File: config.mk
export PLATFORM = asap7
export DESIGN_NAME = pipe_stage_reg
export DESIGN_NICKNAME = d
export VERILOG_FILES = /design/src/rtl/pipe_pkg.sv /design/src/rtl/pipe_entry_reg.sv /design/src/rtl/pipe_stage_reg.sv
export SDC_FILE = /design/constraint.sdc
export NUM_CORES = 1
export LEC_CHECK = 0
export BUFFER_PORTS_ARGS = -buffer_cell BUFx2_ASAP7_75t_R
export CAP_MARGIN = 30
export CORE_MARGIN = 1.2
export CORE_UTILIZATION = 40
export CORNER = WC
export DETAILED_ROUTE_END_ITERATION = 12
export MAX_ROUTING_LAYER = M5
export PLACE_DENSITY = 0.66
export SYNTH_ARGS = -nofsm -noshare
export SYNTH_HDL_FRONTEND = slang
export SYNTH_SLANG_ARGS = --single-unit
File: constraint.sdc
# times in ps, capacitances in fF
create_clock -name CLK -period 840 [get_ports CLK]
set_input_delay 252 -clock CLK [delete_from_list [all_inputs] [get_ports CLK]]
set_output_delay 252 -clock CLK [all_outputs]
set_load 5 [all_outputs]
File: src/rtl/pipe_pkg.sv
// Shared encodings and defaults for pipe_stage_reg and pipe_entry_reg.
// Optional perf counters in the top are enabled by PIPE_STAGE_PERF_CNT_EN.
package pipe_pkg;

  localparam int DEF_CTRL_W = 8;
  localparam int DEF_DATA_W = 128;

  typedef logic [1:0]  state_t;
  typedef logic [31:0] perf_cnt_t;

  localparam logic [1:0] ST_EMPTY = 2'd0;
  localparam logic [1:0] ST_ONE   = 2'd1;
  localparam logic [1:0] ST_FULL  = 2'd2;

  // Occupancy is fully determined by the two entry valid bits.
  function automatic state_t state_of(input logic main_valid, input logic skid_valid);
    if (skid_valid)      return ST_FULL;
    else if (main_valid) return ST_ONE;
    else                 return ST_EMPTY;
  endfunction

  function automatic perf_cnt_t sat_inc(input perf_cnt_t cnt);
    return (cnt == 32'hFFFF_FFFF) ? cnt : cnt + 32'd1;
  endfunction

endpackage

File: src/rtl/pipe_entry_reg.sv
// One held pipeline entry: valid + control + payload, with clear (bubble) and load.
// Clearing zeroes control but leaves payload stale.
module pipe_entry_reg #(
  parameter int CTRL_W = 8,
  parameter int DATA_W = 128
) (
  input  logic              clk,
  input  logic              rst_n,
  input  logic              clear,
  input  logic              load,
  input  logic [CTRL_W-1:0] d_ctrl,
  input  logic [DATA_W-1:0] d_data,
  output logic              valid,
  output logic [CTRL_W-1:0] ctrl,
  output logic [DATA_W-1:0] data
);

  always_ff @(posedge clk or negedge rst_n) begin
    if (!rst_n) begin
      valid <= 1'b0;
      ctrl  <= '0;
      data  <= '0;
    end else if (clear) begin
      valid <= 1'b0;
      ctrl  <= '0;
    end else if (load) begin
      valid <= 1'b1;
      ctrl  <= d_ctrl;
      data  <= d_data;
    end
  end

endmodule

File: src/rtl/pipe_stage_reg.sv
// Pipeline stage register with valid/ready handshake, flush and optional skid entry.
// Define PIPE_STAGE_PERF_CNT_EN to add the stall_cnt / flush_cnt outputs.
module pipe_stage_reg
  import pipe_pkg::*;
#(
  parameter int DATA_W = DEF_DATA_W,
  parameter int CTRL_W = DEF_CTRL_W,
  parameter bit SKID   = 1'b1
) (
  input  logic              CLK,
  input  logic              Reset_n,
  input  logic              flush_in,
  input  logic              in_valid,
  output logic              in_ready,
  input  logic [CTRL_W-1:0] in_ctrl,
  input  logic [DATA_W-1:0] in_data,
  output logic              out_valid,
  input  logic              out_ready,
  output logic [CTRL_W-1:0] out_ctrl,
  output logic [DATA_W-1:0] out_data
`ifdef PIPE_STAGE_PERF_CNT_EN
  ,
  output logic [31:0]       stall_cnt,
  output logic [31:0]       flush_cnt
`endif
);

  logic              main_valid;
  logic [CTRL_W-1:0] main_ctrl;
  logic [DATA_W-1:0] main_data;
  logic              skid_valid;
  logic [CTRL_W-1:0] skid_ctrl;
  logic [DATA_W-1:0] skid_data;

  logic              main_load, main_clear, main_sel_skid;
  logic              skid_load, skid_clear;
  logic              accept, emit;
  logic [CTRL_W-1:0] main_d_ctrl;
  logic [DATA_W-1:0] main_d_data;
  state_t            state;

  assign state     = state_of(main_valid, skid_valid);
  assign out_valid = (state != ST_EMPTY);
  assign out_ctrl  = main_ctrl;
  assign out_data  = main_data;

  assign accept = in_valid & in_ready;
  assign emit   = out_valid & out_ready;

  // Flush wins over everything; otherwise skid refills main first, then input.
  always_comb begin
    main_load     = 1'b0;
    main_clear    = 1'b0;
    main_sel_skid = 1'b0;
    skid_load     = 1'b0;
    skid_clear    = 1'b0;
    if (flush_in) begin
      main_clear = 1'b1;
      skid_clear = 1'b1;
    end else if (emit) begin
      if (skid_valid) begin
        main_load     = 1'b1;
        main_sel_skid = 1'b1;
        skid_clear    = 1'b1;
      end else if (accept) begin
        main_load = 1'b1;
      end else begin
        main_clear = 1'b1;
      end
    end else if (accept) begin
      if (main_valid) skid_load = 1'b1;
      else            main_load = 1'b1;
    end
  end

  assign main_d_ctrl = main_sel_skid ? skid_ctrl : in_ctrl;
  assign main_d_data = main_sel_skid ? skid_data : in_data;

  pipe_entry_reg #(.CTRL_W(CTRL_W), .DATA_W(DATA_W)) u_main (
    .clk    (CLK),
    .rst_n  (Reset_n),
    .clear  (main_clear),
    .load   (main_load),
    .d_ctrl (main_d_ctrl),
    .d_data (main_d_data),
    .valid  (main_valid),
    .ctrl   (main_ctrl),
    .data   (main_data)
  );

  generate
    if (SKID) begin : g_skid
      pipe_entry_reg #(.CTRL_W(CTRL_W), .DATA_W(DATA_W)) u_skid (
        .clk    (CLK),
        .rst_n  (Reset_n),
        .clear  (skid_clear),
        .load   (skid_load),
        .d_ctrl (in_ctrl),
        .d_data (in_data),
        .valid  (skid_valid),
        .ctrl   (skid_ctrl),
        .data   (skid_data)
      );
      // Straight from the skid flop: breaks the out_ready -> in_ready path.
      assign in_ready = ~skid_valid;
    end else begin : g_noskid
      logic unused_skid;
      assign unused_skid = skid_load ^ skid_clear;
      assign skid_valid  = 1'b0;
      assign skid_ctrl   = '0;
      assign skid_data   = '0;
      assign in_ready    = out_ready | ~out_valid;
    end
  endgenerate

`ifdef PIPE_STAGE_PERF_CNT_EN
  always_ff @(posedge CLK or negedge Reset_n) begin
    if (!Reset_n) begin
      stall_cnt <= '0;
      flush_cnt <= '0;
    end else begin
      if (out_valid && !out_ready)            stall_cnt <= sat_inc(stall_cnt);
      if (flush_in && (state != ST_EMPTY))    flush_cnt <= sat_inc(flush_cnt);
    end
  end
`endif

endmodule

==> results of run 1 <==
-- worst max-delay path: stages, from the launching register on --
cell	delay, ps
DFFASRHQNx1	127
BUFx5	100
BUFx2	76
-- power groups by stage --
stage,Sequential [mW],Clock [mW],Combinational (mW)
after global routing,0.368,0.261,0.315
after detailed placement,0.370,0,0.301
after floorplan,0.365,0,0.243
after CTS,0.365,0.251,0.303
final,0.365,0.248,0.302
after global placement,0.370,0,0.298
-- worst min path at each step --
| stage | cells past startpoint | slack [ps] | end | start |
|---|---|---|---|---|
| after floorplan | 1 | 80 | u_main.ctrl[0] | u_main.ctrl[0] |
| after global placement | 1 | 83 | u_main.ctrl[4] | u_main.ctrl[4] |
| after detailed placement | 1 | 82 | u_main.ctrl[4] | u_main.ctrl[4] |
| after CTS | 1 | 82 | u_main.ctrl[4] | u_main.ctrl[4] |
| after global routing | 1 | 85 | u_main.ctrl[6] | u_main.ctrl[6] |
| final | 1 | 82 | u_main.ctrl[4] | u_main.ctrl[4] |
-- flip-flops by register name, indices dropped and copies added (netlist names) --
signal / count
g_skid.u_skid.data: 128
u_main.data: 128
g_skid.u_skid.ctrl: 8
u_main.ctrl: 8
g_skid.u_skid.valid: 1
u_main.valid: 1
-- metal layers --
layer / vias to the layer above / track usage [%] / wire, um
M7: - / - / 0
M6: 0 / - / 0
M5: 0 / 1.87 / 166
M4: 169 / 2.23 / 409
M3: 858 / 17.2 / 2220
M2: 8208 / 20.9 / 1860
M1: 5331 / - / -
-- area by class of cell --
type                            instances  share of cell area (%)
Clock buffer                           29                    2.95
Sequential cell                       274                    42.2
Timing Repair Buffer                  308                    9.55
Tap cell                              166                    1.97
Inverter                              276                    4.93
Multi-Input combinational cell        815                    33.4
Tie cell                              274                    4.87
Clock inverter                          2                  0.0889
-- cell families after synthesis --
logic type	share of synthesized area [%]
compound gates	20.5
flops	49.8
buf+inv	10.7
other cells	0.0210
simple gates	18.9
-- layout by cell type (no fill, tap or decap) --
cell           n
BUFx2        291
BUFx3          3
AO221x2        1
INVx1        275
AO21x1        29
NAND2x1      130
OAI21x1        2
AO21x2       100
BUFx5          7
BUFx8         10
INVx4          1
AO22x2         8
OR4x1          1
TIEHIx1      274
AND2x2        58
NAND2x2        2
INVx6          1
AND3x2         1
OA211x2        1
OA21x2       257
BUFx10         2
DFFASRHQNx1  274
AND2x4        70
OR2x2          1
OR3x1        129
AND3x1         8
BUFx6f         8
OAI22x1        8
NOR2x2         1
INVx5          1
BUFx16f       16
AOI21x1        8
==> qor.yml, run 1 <==
cts_buffer_depth: 3
insertion_delay_ps: 123
clock_tree.root_cell: "BUFx8"
grt_pass1_wl_um: 7250
synth_common_cells: "276 x INVx1, 274 x DFFASRHQNx1, 257 x OA21x2"
clock_skew_ps: 10.7
yosysMostFrequentCell: "INVx1"
cts_tree: "built"
firstDrtPassIters: 4
cts_setup_buffers: 0
comb_power_share_pct: 33.0
finalWirelength_um: 4660
p_per_area_nw_per_um2: 3720
drc: 0
layout-area-overhead-vs-synth_pct: 18.0
rsz0062_at_grt: "no"
cp-endpoint: "in_ready"
drt-wirelength-per-cell_um: 2.17
ir_drop_mv: 1.72
rr_startpoint: "g_skid.u_skid.valid"
postLayoutCoreUtil_pct: 48.3
async_reset_ff_share_pct: 100
fin_crit_sh_pct: 82.4
r2r-end: "u_main.data[85]"
setup_viol: 0
crit_arrival_ps: 440
yosysTopAreaCell: "DFFASRHQNx1"
tns_ps: 0
cts.sinks: 274
internal-power_mw: 0.628
placed_area_um2: 238
core_area_um2: 509
multi_input_area_um2: 82.1
die_h_um: 25.2
synthCells: 1471
final_antenna_net_count: 0
h-tree-depth: 1
drt_iter0_markers: 283
clk_pin_slew_ps: 21
hpwlAfterDp_um: 3110
reg2reg_depth: 5
crit_type: "reg2out"
start_util_pct: 40.9
swShare_pct: 31.1
viasPerCell: 6.79
layout.cells.non_filler: 2144
drive_gt1_share_pct: 42.5
synth_cell_types: 27
hold_class: "reg2reg"
min_period_ps: 692
grt_pass1_vias: 13530
cts-resized-gates: 0
synth.area.top_cells: "DFFASRHQNx1 50%, OA21x2 13%, INVx1 5.8%, NAND2x1 5.5%, OR3x1 5.4%"
gr-total-overflow: 0
maxCapViolCount: 0
vias: 14566
cp-start-kind: "register"
worstPathMaxFanout: 61
endpoint_kind: "output port"
fmax_ghz: 1.44
ys_ff_latch: 274
chipWidth_um: 25.2
diodes: 0
syn_area_um2: 208
seq_area_um2: 104
final_cell_area_um2: 246
hold_viol_final: 0
die_area_um2: 636
slew_headroom_pct: 17.3
r2r_slack_ps: 237
io_pins: 279
worstMarginPinSlew_ps: 265
power_frac_seq_pct: 39.9
avgSynthCellArea_um2: 0.142
drv_slew: 0
yosysWarnings: 1
setup_ws_ps: 148
place_inst: 2113
crit_required_ps: 588
nFillCells: 2551
grt_usage_pct: 11.2
ctsHoldBuffers: 0
whs_ps: 81.6
synthFlopType: "DFFASRHQNx1"
outcome: "completed"
power_frac_clock_pct: 27.1
leakage_nw: 2360
p_switching_mw: 0.284
synth_top_area_share_pct: 49.8
grt_max_degree: 71
yosysSeqAreaShare_pct: 49.8
rows: 83
numCtsBuffers: 18
gp_congestion: 0.585
fin_total_pwr_mw: 0.915
layout.nets: 2108
dp_slack_ps: 157
critPathLaunch: "g_skid.u_skid.valid"
portBuffers: 278
Note: power is estimated with default switching activity, not from simulation.
==> inputs of run 2 (changes only) <==
--- a/config.mk
+++ b/config.mk
@@ -12,7 +12,7 @@
 export CORNER = WC
 export DETAILED_ROUTE_END_ITERATION = 12
 export MAX_ROUTING_LAYER = M5
-export PLACE_DENSITY = 0.66
+export PLACE_DENSITY = 0.68
 export SYNTH_ARGS = -nofsm -noshare
 export SYNTH_HDL_FRONTEND = slang
 export SYNTH_SLANG_ARGS = --single-unit
==> constraint.sdc (replaced) <==
# times in ps, capacitances in fF
create_clock -name CLK -period 600 [get_ports CLK]
set_input_delay 180 -clock CLK [delete_from_list [all_inputs] [get_ports CLK]]
set_output_delay 180 -clock CLK [all_outputs]
set_load 5 [all_outputs]
==> qor.yml, run 2 (synthesized netlist as in run 1, its figures left out) <==
r2r_slack_ps: 127  # -110 ps
clk_pin_slew_ps: 22  # about the same
grt_usage_pct: 11.4  # +0.14 points
grt_pass1_vias: 13616  # +0.64%
drc: 0  # unchanged
seq_area_um2: 104  # unchanged
rsz0062_at_grt: "no"
setup_viol: 0  # unchanged
reg_top3: "g_skid.u_skid.data x128, u_main.data x128"
clock_skew_ps: 11.4  # +0.719 ps
final_antenna_net_count: 0  # unchanged
slew_headroom_pct: 28.9  # +12 points
clock_tree.root_cell: "BUFx8"
drt-wirelength-per-cell_um: 2.17  # -0.20%
layout.nets: 2133  # +1.2%
gr-total-overflow: 0  # unchanged
power_frac_seq_pct: 40.9  # +1.0 points
maxCapViolCount: 0  # unchanged
viasPerCell: 6.73  # -0.94%
cp-start-kind: "register"
swShare_pct: 31.4  # +0.35 points
fin_crit_sh_pct: 89.0
die_area_um2: 636  # unchanged
worstPathMaxFanout: 8  # -87%
ir_drop_mv: 2.32  # +35%
start_util_pct: 40.9  # unchanged
comb_power_share_pct: 34.0  # +1.0 points
fin_total_pwr_mw: 1.25  # +36%
gp_congestion: 0.592  # +1.2%
cp_cell_sequence: "NAND2x2 > BUFx2"
cts_tree: "built"
place_inst: 2139  # +1.2%
tns_ps: 0  # unchanged
io_pins: 279  # unchanged
chipWidth_um: 25.2  # unchanged
hold_viol_final: 0  # unchanged
nFillCells: 2534  # -0.67%
internal-power_mw: 0.853  # +36%
cts_buffer_depth: 3  # unchanged
slowest_stage: "DFFASRHQNx1"
crit_required_ps: 420  # -168 ps
core_area_um2: 509  # unchanged
h-tree-depth: 1  # unchanged
crit_arrival_ps: 354  # -86 ps
crit_family: "flip-flops"
drv_slew: 0  # unchanged
drive_gt1_share_pct: 43.1  # +0.60 points
endpoint_kind: "output port"
insertion_delay_ps: 122  # about the same
crit_type: "reg2out"
hold_class: "in2async"
die_h_um: 25.2  # unchanged
power_frac_clock_pct: 25.0  # -2.1 points
cts-resized-gates: 0  # unchanged
rows: 83  # unchanged
layout_common_cells: "303 x BUFx2, 275 x INVx1, 274 x DFFASRHQNx1, 274 x TIEHIx1, 257 x OA21x2"
layout.cells.non_filler: 2165  # +0.98%
worst-path-buf-inv: 1  # -1
diodes: 0  # unchanged
portBuffers: 278  # unchanged
layout-area-overhead-vs-synth_pct: 18.7
vias: 14570  # +0.027%
cts.sinks: 274  # unchanged
worstMarginPinSlew_ps: 227  # -37.2 ps
leakage_nw: 2400  # +1.6%
cts_setup_buffers: 0  # unchanged
numCtsBuffers: 17  # -1
grt_max_degree: 77  # +8.5%
ctsHoldBuffers: 0  # unchanged
multi_input_area_um2: 82.1  # unchanged
firstDrtPassIters: 4  # unchanged
max_stage_delay_ps: 142  # +16 ps
finalWirelength_um: 4700  # +0.77%
hpwlAfterDp_um: 3310  # +6.3%
drt_iter0_markers: 358  # +27%
min_period_ps: 534
p_switching_mw: 0.391  # +38%
p_per_area_nw_per_um2: 5040  # +36%
outcome: "completed"
fmax_ghz: 1.87
final_common_cell: "BUFx2"
grt_pass1_wl_um: 7360  # +1.5%
run 2: cell count changes in the layout (fill, tap and decap cells not counted), sizes merged:
cell,before,now
INV,278,277
BUF,337,359
run 2: power by group through the flow:
stage          clock network, mW  logic (mW)  registers (mW)
2_1_floorplan                  0       0.339           0.511
3_3_place_gp                   0       0.420           0.517
3_5_place_dp                   0       0.424           0.517
4_1_cts                    0.317       0.426           0.510
5_1_grt                    0.330       0.445           0.514
6_report                   0.312       0.424           0.510
run 2: per-layer routing:
layer	vias up	track usage (%)	wire length (um)	part of all wire (%)
M7	-	-	0	0
M6	0	-	0	0
M5	0	2.42	203	4.3
M4	180	2.62	485	10
M3	903	16.9	2190	47
M2	8110	21.0	1820	39
M1	5377	-	-	-
run 2: cell type report:
| class | instances | share of cell area, % |
|---|---|---|
| tie | 274 | 4.85 |
| multi-input combinational | 815 | 33.2 |
| inverter | 276 | 4.90 |
| clock buffer | 25 | 2.52 |
| tap | 166 | 1.96 |
| timing repair buffer | 334 | 10.5 |
| sequential | 274 | 42.0 |
| clock inverter | 1 | 0.0354 |
run 2: stage by stage:
step           instance area (um2)  util (%)  hold WS (ps)  worst slack, ps
6_report                       247      48.5          71.0             65.8
2_1_floorplan                  220         -          79.9              148
5_1_grt                        247      48.5          72.3             44.5
3_3_place_gp                   241      47.3          83.7             57.7
3_5_place_dp                   241      47.3          82.5             55.5
4_1_cts                        247      48.5          80.8             57.8
run 2: path summary, 6_finish.rpt:
path | from | endpoint | cells after the start
min | Reset_n | u_main.ctrl[3] | 1
max | g_skid.u_skid.valid | out_valid | 2
min in group CLK | u_main.ctrl[4] | u_main.ctrl[4] | 1
max reg2reg | g_skid.u_skid.valid | g_skid.u_skid.data[62] | 5
max in group asynchronous | Reset_n | u_main.data[66] | 2
min reg2reg | u_main.ctrl[4] | u_main.ctrl[4] | 1
==> inputs of run 3 (changes only) <==
--- a/config.mk
+++ b/config.mk
@@ -6,13 +6,14 @@
 export NUM_CORES = 1
 export LEC_CHECK = 0
 export BUFFER_PORTS_ARGS = -buffer_cell BUFx2_ASAP7_75t_R
-export CAP_MARGIN = 30
+export CELL_PAD_IN_SITES_DETAIL_PLACEMENT = 1
+export CELL_PAD_IN_SITES_GLOBAL_PLACEMENT = 1
 export CORE_MARGIN = 1.2
 export CORE_UTILIZATION = 40
 export CORNER = WC
 export DETAILED_ROUTE_END_ITERATION = 12
 export MAX_ROUTING_LAYER = M5
-export PLACE_DENSITY = 0.68
+export PLACE_DENSITY = 0.78
 export SYNTH_ARGS = -nofsm -noshare
 export SYNTH_HDL_FRONTEND = slang
 export SYNTH_SLANG_ARGS = --single-unit
==> constraint.sdc (replaced) <==
# times in ps, capacitances in fF
create_clock -name CLK -period 641 [get_ports CLK]
set_input_delay 192.3 -clock CLK [delete_from_list [all_inputs] [get_ports CLK]]
set_output_delay 192.3 -clock CLK [all_outputs]
set_load 5 [all_outputs]
==> qor.yml, run 3 (synthesized netlist as in run 1, its figures left out) <==
drt-wirelength-per-cell_um: 2.32  # +7.1%
io_pins: 279  # unchanged
ir_drop_mv: 2.35  # +1.2%
worstPathMaxFanout: 8  # unchanged
fin_total_pwr_mw: 1.17  # -6.3%
hpwlAfterDp_um: 3490  # +5.6%
final_antenna_net_count: 0  # unchanged
cp-start-kind: "register"
viasPerCell: 6.79  # +0.87%
dp_slack_ps: 87.8  # +32.3 ps
drive_gt1_share_pct: 42.9  # -0.14 points
final_common_cell: "BUFx2"
grt_max_degree: 77  # unchanged
outcome: "completed"
portBuffers: 278  # unchanged
firstDrtPassIters: 4  # unchanged
fmax_ghz: 1.82
cts_buffer_depth: 3  # unchanged
numCtsBuffers: 17  # unchanged
rsz0062_at_grt: "no"
tns_ps: 0  # unchanged
layout-area-overhead-vs-synth_pct: 18.3
whs_ps: 82.5  # +11.4 ps
gr-total-overflow: 0  # unchanged
cts_setup_buffers: 0  # unchanged
cts-resized-gates: 0  # unchanged
grt_pass1_wl_um: 7840  # +6.5%
gp_congestion: 0.587  # -0.85%
core_area_um2: 509  # unchanged
insertion_delay_ps: 122  # about the same
drt_iter0_markers: 270  # -25%
setup_viol: 0  # unchanged
rows: 83  # unchanged
r2r_slack_ps: 94  # -33 ps
drv_slew: 0  # unchanged
clock_skew_ps: 10.6  # -0.783 ps
vias: 14663  # +0.64%
grt_pass1_vias: 14370  # +5.5%
finalWirelength_um: 5020  # +6.8%
worstMarginPinSlew_ps: 251  # +23.8 ps
crit_type: "reg2out"
die_area_um2: 636  # unchanged
start_util_pct: 40.9  # unchanged
hold_class: "reg2reg"
crit_arrival_ps: 357  # +3 ps
setup_ws_ps: 91.8  # +26.0 ps
reg_top3: "g_skid.u_skid.data x128, u_main.data x128"
layout_common_cells: "299 x BUFx2, 275 x INVx1, 274 x DFFASRHQNx1, 274 x TIEHIx1, 257 x OA21x2"
ctsHoldBuffers: 0  # unchanged
min_period_ps: 549
fin_crit_sh_pct: 85.7
clk_pin_slew_ps: 23  # about the same
endpoint_kind: "output port"
leakage_nw: 2390  # -0.61%
clock_tree.root_cell: "BUFx8"
diodes: 0  # unchanged
chipWidth_um: 25.2  # unchanged
slew_headroom_pct: 21.5  # -7.4 points
crit_required_ps: 449  # +29 ps
drc: 0  # unchanged
layout.nets: 2125  # -0.38%
grt_usage_pct: 12.2  # +0.80 points
p_per_area_nw_per_um2: 4740  # -6.0%
h-tree-depth: 1  # unchanged
cts.sinks: 274  # unchanged
hold_viol_final: 0  # unchanged
die_h_um: 25.2  # unchanged
maxCapViolCount: 0  # unchanged
cts_tree: "built"
-- run 3: cell types whose count changed in the layout (fill, tap and decap cells not counted), sizes merged --
cell / delta
BUF: -11
INV: +6
-- run 3: through the flow --
stage | util [%] | cell area, um2 | cells
floorplan | - | 220 | 1744
finish | 48.4 | 247 | 2160
CTS | 48.4 | 247 | 2160
global placement | 47.2 | 240 | 2131
global route | 48.4 | 247 | 2160
detailed placement | 47.2 | 240 | 2131
-- run 3: critical path, cell delays in order, from the launching register on --
cell and delay [ps]:
DFFASRHQNx1 142, NAND2x2 39, BUFx2 51
-- run 3: area by class of cell --
class / instances / area [um2]
clock buffer: 22 / 5.72
multi-input combinational: 815 / 82.1
tie: 274 / 12.0
fill: 3415 / 263
inverter: 276 / 12.1
clock inverter: 7 / 0.569
tap: 166 / 4.84
sequential: 274 / 104
timing repair buffer: 326 / 25.3
-- run 3: layer usage --
layer | share of wire [%] | GRT usage, % | wire (um) | up-vias
M1 | - | - | - | 5364
M2 | 39 | 21.9 | 1960 | 8339
M3 | 49 | 19.3 | 2450 | 777
M4 | 8.4 | 2.25 | 423 | 183
M5 | 3.5 | 2.18 | 178 | 0
M6 | 0 | - | 0 | 0
M7 | 0 | - | 0 | -
-- run 3: path summary, 6_finish.rpt --
kind	startpoint	endpoint	cells after the start
max in group asynchronous	Reset_n	g_skid.u_skid.data[86]	2
min	u_main.ctrl[1]	u_main.ctrl[1]	1
min reg2reg	u_main.ctrl[1]	u_main.ctrl[1]	1
min in group asynchronous	Reset_n	u_main.ctrl[6]	1
max	g_skid.u_skid.valid	out_valid	2
max reg2reg	g_skid.u_skid.valid	u_main.data[83]	5
-- run 3: report_power, final --
group	leakage, nW	internal, mW	switching (mW)
logic	1590	0.200	0.196
registers	662	0.439	0.0383
clock network	130	0.149	0.143
